File: src/rtl/csi_y_packer.sv
// rtl/csi_y_packer.sv - packs luma bytes of a UYVY stream into framed 64-bit words
module csi_y_packer #(
    parameter int WDT        = 640,
    parameter int HGT        = 480,
    parameter int FIFO_DEPTH = 4
) (
    input  logic        clk,
    input  logic        rst,
    input  logic        s_tuser,
    input  logic        s_tvalid,
    output logic        s_tready,
    input  logic [15:0] s_tdata,
    input  logic        s_tlast,
    output logic        m_tuser,
    output logic        m_tvalid,
    input  logic        m_tready,
    output logic [63:0] m_tdata,
    output logic        m_tlast,
    output logic        line_err,
    output logic        sof_err,
    output logic        frame_done
);

    localparam int CW = (WDT > 1) ? $clog2(WDT) : 1;
    localparam int RW = (HGT > 1) ? $clog2(HGT) : 1;
    localparam int PW = $clog2(FIFO_DEPTH);
    localparam int NW = PW + 1;

    typedef enum logic [1:0] {WAIT_SOF, ACTIVE, DROP} state_t;

    state_t          state_q, state_d;
    logic [CW-1:0]   col_q, col_d;
    logic [RW-1:0]   row_q, row_d;
    logic [2:0]      bcnt_q, bcnt_d;
    logic [55:0]     pack_q, pack_d;
    logic            pend_q, pend_d;
    logic [63:0]     pend_data_q, pend_data_d;
    logic            pend_user_q, pend_user_d;
    logic            pend_last_q, pend_last_d;
    logic            done_q, done_d;
    logic            s_tready_q, s_tready_d;
    logic [NW-1:0]   count_q, count_d;
    logic [PW-1:0]   wptr_q, rptr_q;
    logic [65:0]     mem_q [FIFO_DEPTH];

    logic            accept;
    logic            restart;
    logic            process_beat;
    logic            line_end;
    logic            pop;
    logic [CW-1:0]   ec;
    logic [RW-1:0]   er;
    logic [2:0]      eb;
    logic [7:0]      y;
    logic [NW-1:0]   occ;
    logic            unused_chroma;

    assign unused_chroma = ^s_tdata[7:0];
    assign y             = s_tdata[15:8];
    assign accept        = s_tvalid & s_tready_q;
    // A start-of-frame beat restarts packing unless it is already pixel 0 of an active frame.
    assign restart       = accept & s_tuser &
                           ((state_q != ACTIVE) || (row_q != '0) || (col_q != '0));
    assign process_beat  = accept & ((state_q == ACTIVE) | s_tuser);
    assign ec            = restart ? '0 : col_q;
    assign er            = restart ? '0 : row_q;
    assign eb            = restart ? '0 : bcnt_q;
    assign line_end      = (ec == CW'(WDT - 1));
    assign pop           = m_tvalid & m_tready;

    // Packing / framing next-state logic, error pulses and FIFO occupancy.
    always_comb begin
        state_d     = state_q;
        col_d       = col_q;
        row_d       = row_q;
        bcnt_d      = bcnt_q;
        pack_d      = pack_q;
        pend_d      = 1'b0;
        pend_data_d = pend_data_q;
        pend_user_d = pend_user_q;
        pend_last_d = pend_last_q;
        done_d      = 1'b0;
        line_err    = 1'b0;
        sof_err     = restart & (state_q == ACTIVE);

        if (process_beat) begin
            if (s_tlast && !line_end) begin
                // Early end of line: partial word is dropped with the rest of the frame.
                line_err = 1'b1;
                state_d  = DROP;
                col_d    = '0;
                row_d    = '0;
                bcnt_d   = '0;
            end else begin
                if (eb == 3'd7) begin
                    pend_d      = 1'b1;
                    pend_data_d = {y, pack_q};
                    pend_user_d = (er == '0) && (ec == CW'(7));
                    pend_last_d = line_end;
                end else begin
                    for (int i = 0; i < 7; i++) begin
                        if (eb == 3'(i)) begin
                            pack_d[i*8 +: 8] = y;
                        end
                    end
                end
                if (line_end) begin
                    col_d  = '0;
                    bcnt_d = '0;
                    if (!s_tlast) begin
                        line_err = 1'b1;
                        state_d  = DROP;
                        row_d    = '0;
                    end else if (er == RW'(HGT - 1)) begin
                        done_d  = 1'b1;
                        row_d   = '0;
                        state_d = WAIT_SOF;
                    end else begin
                        row_d   = er + 1'b1;
                        state_d = ACTIVE;
                    end
                end else begin
                    col_d   = ec + 1'b1;
                    bcnt_d  = eb + 1'b1;
                    row_d   = er;
                    state_d = ACTIVE;
                end
            end
        end

        count_d    = count_q + NW'(pend_q) - NW'(pop);
        occ        = count_d + NW'(pend_d);
        s_tready_d = (state_d != ACTIVE) || (occ < NW'(FIFO_DEPTH));
    end

    // Control, packing and FIFO pointer registers.
    always_ff @(posedge clk) begin
        if (rst) begin
            state_q     <= WAIT_SOF;
            col_q       <= '0;
            row_q       <= '0;
            bcnt_q      <= '0;
            pack_q      <= '0;
            pend_q      <= 1'b0;
            pend_data_q <= '0;
            pend_user_q <= 1'b0;
            pend_last_q <= 1'b0;
            done_q      <= 1'b0;
            s_tready_q  <= 1'b0;
            count_q     <= '0;
            wptr_q      <= '0;
            rptr_q      <= '0;
        end else begin
            state_q     <= state_d;
            col_q       <= col_d;
            row_q       <= row_d;
            bcnt_q      <= bcnt_d;
            pack_q      <= pack_d;
            pend_q      <= pend_d;
            pend_data_q <= pend_data_d;
            pend_user_q <= pend_user_d;
            pend_last_q <= pend_last_d;
            done_q      <= done_d;
            s_tready_q  <= s_tready_d;
            count_q     <= count_d;
            if (pend_q) begin
                wptr_q <= wptr_q + 1'b1;
            end
            if (pop) begin
                rptr_q <= rptr_q + 1'b1;
            end
        end
    end

    // FIFO storage; contents are only visible through count, so no reset is needed.
    always_ff @(posedge clk) begin
        if (pend_q) begin
            mem_q[wptr_q] <= {pend_user_q, pend_last_q, pend_data_q};
        end
    end

    assign s_tready   = s_tready_q;
    assign m_tvalid   = (count_q != '0);
    assign {m_tuser, m_tlast, m_tdata} = m_tvalid ? mem_q[rptr_q] : 66'd0;
    assign frame_done = done_q;

endmodule

File: config.mk
export PLATFORM = ihp-sg13g2
export DESIGN_NAME = csi_y_packer
export DESIGN_NICKNAME = d
export VERILOG_FILES = /design/src/rtl/csi_y_packer.sv
export SDC_FILE = /design/constraint.sdc
export NUM_CORES = 1
export LEC_CHECK = 0
export BUFFER_PORTS_ARGS = -buffer_cell sg13g2_buf_4
export CAP_MARGIN = 20
export CORE_AREA = 22 22 324 327
export CTS_CLUSTER_SIZE = 7
export DETAILED_ROUTE_END_ITERATION = 12
export DIE_AREA = 0 0 346 349
export PLACE_DENSITY = 0.53
export SKIP_LAST_GASP = 1
export SLEW_MARGIN = 20
export SYNTH_ARGS = -nofsm -noshare
export SYNTH_HDL_FRONTEND = slang
export SYNTH_SLANG_ARGS = --single-unit
export TNS_END_PERCENT = 1
File: constraint.sdc
create_clock -name clk -period 2.1 [get_ports clk]
set_input_delay 0.21 -clock clk [delete_from_list [all_inputs] [get_ports clk]]
set_output_delay 0.21 -clock clk [all_outputs]
set_load 0.02 [all_outputs]
==> run_results.csv <==
group,metric,value,unit
status,status,"finished with violations",
status,failed_checks,"fanout limit",
worst_setup_path,crit_path_end_kind,"output pin",
pwr,power_frac_comb,0.012,
yosys,synthXorXnorAreaFrac,0.00242,
worst_setup_path,reg2reg_to,"pend_data_q[60]$_SDFFE_PP0P_",
timing,finalClockSkew,0.00782,ns
clock_network,numCtsBuffers,78,
clock_network,cts_hold_buffers,0,
pwr,p_leak,3270,nW
worst_setup_path,path_class,"flip-flop to output pin",
final_layout,design_area,0.0433,mm²
route,wl_metal2,32.2,mm
yosys,synthCells,1622,
yosys,yosysTopAreaCell,"dfrbpq_1",
route,antenna_left,0,
yosys,syn_area,0.0360,mm²
pwr,sequentialPowerShare,0.562,
route,vias,12033,
placed_design,dp_slack,0.205,ns
global_route,track_usage,0.0683,
global_route,antenna_found_initial,0,
timing,period_share,0.907,
worst_setup_path,crit_fanout,8,
timing,timing.fmax,525,MHz
clock_network,ctsHtreeMaxLevel,4,
final_layout,multiInputGateArea,0.0132,mm²
floorplan,die_y,349,µm
worst_setup_path,ff2ff_path_depth,9,
hold_path,hold_path_class,"input pin to flip-flop",
clock_network,post_cts_resized,0,
pwr,p_total,19.4,mW
final_layout,utilization,0.474,
worst_setup_path,r2r_start,"s_tready$_SDFF_PP0_",
clock_network,cts.clk_slew.worst_paths,0.02,ns
pwr,clkPwrFrac,0.426,
worst_setup_path,crit_required,1.89,ns
final_layout,drive_gt1_frac,0.0988,
clock_network,cts_sinks,422,
pwr,power.density,449,mW/mm²
final_layout,num_antenna_cells,0,
placed_design,gp_congestion,0.487,
yosys,netlist_top_cells_area,"dfrbpq_1 (57%), mux2_1 (15%), mux4_1 (7.0%)",
yosys,yosysWarnings,1,
pwr,p_int,16.6,mW
timing,slew_headroom,0.841,
floorplan,fp.dieW,346,µm
route,drc_errors,0,
yosys,synth_compound_area_frac,0.0424,
floorplan,ios,93,
job,maxCapViolCount,0,
placed_design,dp_cells,2064,
route,wl_per_cell,29.2,µm
yosys,synth_top_area_frac,0.574,
timing,hold_viol_final,0,
yosys,synth_simple_gate_area_share,0.102,
route,wl_metal4,514,µm
worst_setup_path,startpoint,"s_tready$_SDFF_PP0_",
pwr,p_sw_frac,0.144,
global_route,grt_pass1_wl,97.1,mm
final_layout,seq_area,0.0207,mm²
timing,finalMaxSlewViolations,0,
yosys,synthMuxAreaShare,0.219,
worst_setup_path,cp-start-kind,"flip-flop",
worst_setup_path,critPathCapture,"sof_err",
clock_network,cts_root_buf,"buf_16",
final_layout,final_cell_mix,"dfrbpq_1 (422), tiehi (422), mux2_1 (296)",
floorplan,design.core.area,0.0913,mm²
yosys,synthDistinctLibCells,35,
timing,finalSetupTns,0,ns
timing,grt_setup_unrepaired,"false",
route,drtIter0Drc,394,
final_layout,fillers,5095,
clock_network,post-cts-setup-buffers,0,
final_layout,synthToLayoutAreaGrowth,20.1,%
route,vias_per_cell,5.61,
timing,drv_fanout,1,
hold_path,hp-start,"rst",
yosys,synth_comb_area_leader,"multiplexers",
timing,hold_ws,0.0648,ns
clock_network,cts_tree,"done",
final_layout,fin_nets,2166,
pwr,power.switching,2.79,mW
floorplan,start_util,0.394,
route,dr_wl_metal3,29.9,mm
clock_network,cts_buffer_depth,3,
floorplan,tapCellCount,0,
global_route,gr-total-overflow,0,
pwr,irDropWorstVdd,0.0153,V
timing,final.min_clock_period,1.90,ns
yosys,synthFlopType,"dfrbpq_1",
worst_setup_path,timing.reg2reg.setup_slack,0.25,ns
route,wl,62.6,mm
placed_design,place_hpwl,45.8,mm
timing,fin_ws,0.196,ns
floorplan,die_area,0.121,mm²
yosys,ys_seq_elements,422,
global_route,grt_pass1_vias,13514,
timing,worst_pin_slew,0.399,ns
placed_design,port_buffers,84,
route,drtPass1Iterations,4,
final_layout,final_cells,2146,
global_route,grt_max_degree,17,
worst_setup_path,crit_arrival,1.69,ns
timing,finalSetupViolations,0,
yosys,ys_seq_area_frac,0.574,
yosys,syn_area_per_cell,22.2,µm²
placed_design,place_area,0.0395,mm²
clock_network,insertion_delay,0.32,ns
floorplan,placementRows,80,
flip-flops by register name, summed over array words and instances (netlist names), named ones only:
register / cells
col_q: 10
wptr_q: 2
s_tready: 1
pend_user_q: 1
pend_data_q: 64
row_q: 9
count_q: 3
frame_done: 1
pack_q: 56
state_q: 2
pend_last_q: 1
bcnt_q: 3
mem_q: 264
pend_q: 1
rptr_q: 2
cell type report:
cell class / instances / area share
tie cells: 422 / 0.0708
flip-flops and latches: 422 / 0.478
repair buffers: 247 / 0.0593
clock buffers: 82 / 0.0860
multi-input cells: 960 / 0.304
inverters: 13 / 0.00164
how the worst min path moves through the flow:
stage / endpoint / cells after the start
2_1_floorplan: pend_data_q[0]$_SDFFE_PP0P_ / 2
3_3_place_gp: pack_q[50]$_SDFFE_PP0P_ / 2
3_5_place_dp: pend_data_q[5]$_SDFFE_PP0P_ / 2
4_1_cts: pack_q[12]$_SDFFE_PP0P_ / 2
5_1_grt: count_q[0]$_SDFF_PP0_ / 2
6_report: pack_q[12]$_SDFFE_PP0P_ / 2
cell usage after synthesis, drive strengths merged, types with 3 or more instances:
| cell | n |
|---|---|
| mux4 | 66 |
| nand2b | 18 |
| nand3 | 20 |
| xnor2 | 3 |
| nand2 | 188 |
| buf | 226 |
| and2 | 73 |
| nor2 | 35 |
| a22oi | 5 |
| and4 | 3 |
| nor3 | 14 |
| nor4 | 10 |
| dfrbpq | 422 |
| nand4 | 10 |
| a21o | 5 |
| o21ai | 27 |
| a21oi | 124 |
| or3 | 3 |
| inv | 13 |
| mux2 | 296 |
| nor2b | 43 |
| and3 | 6 |
| xor2 | 3 |
| nand3b | 4 |
critical path, cell delays in order, from the launching register on:
cell      delay, ns
dfrbpq_1       0.21
nand3_1        0.34
buf_1          0.19
a21o_1         0.19
buf_1          0.22
nor2_1         0.10
buf_4          0.13
power groups by stage:
stage | clock, mW | sequential, mW | combinational [mW]
floorplan | 0 | 11.0 | 0.162
global placement | 0 | 11.0 | 0.216
detailed placement | 0 | 11.0 | 0.218
CTS | 8.38 | 10.9 | 0.218
finish | 8.27 | 10.9 | 0.226
global route | 8.69 | 10.9 | 0.263
layer usage:
metal,part of all wire,vias to the layer above,GRT usage
Metal5,0,-,0
Metal4,0.0082,0,0
Metal3,0.48,69,0.120
Metal2,0.51,5385,0.157
Metal1,-,6579,-
cells by family (layout without fill, tap and decap cells):
kind of cell              after synthesis  after routing
and+or+nand+nor                       429            429
AOI/OAI and AO/OA                     163            163
DFF                                   422            422
other                                   1            422
buffers and inverters                 239            342
xor gates and xnor gates                6              6
muxes                                 362            362
(Power assumes the default switching activity.)
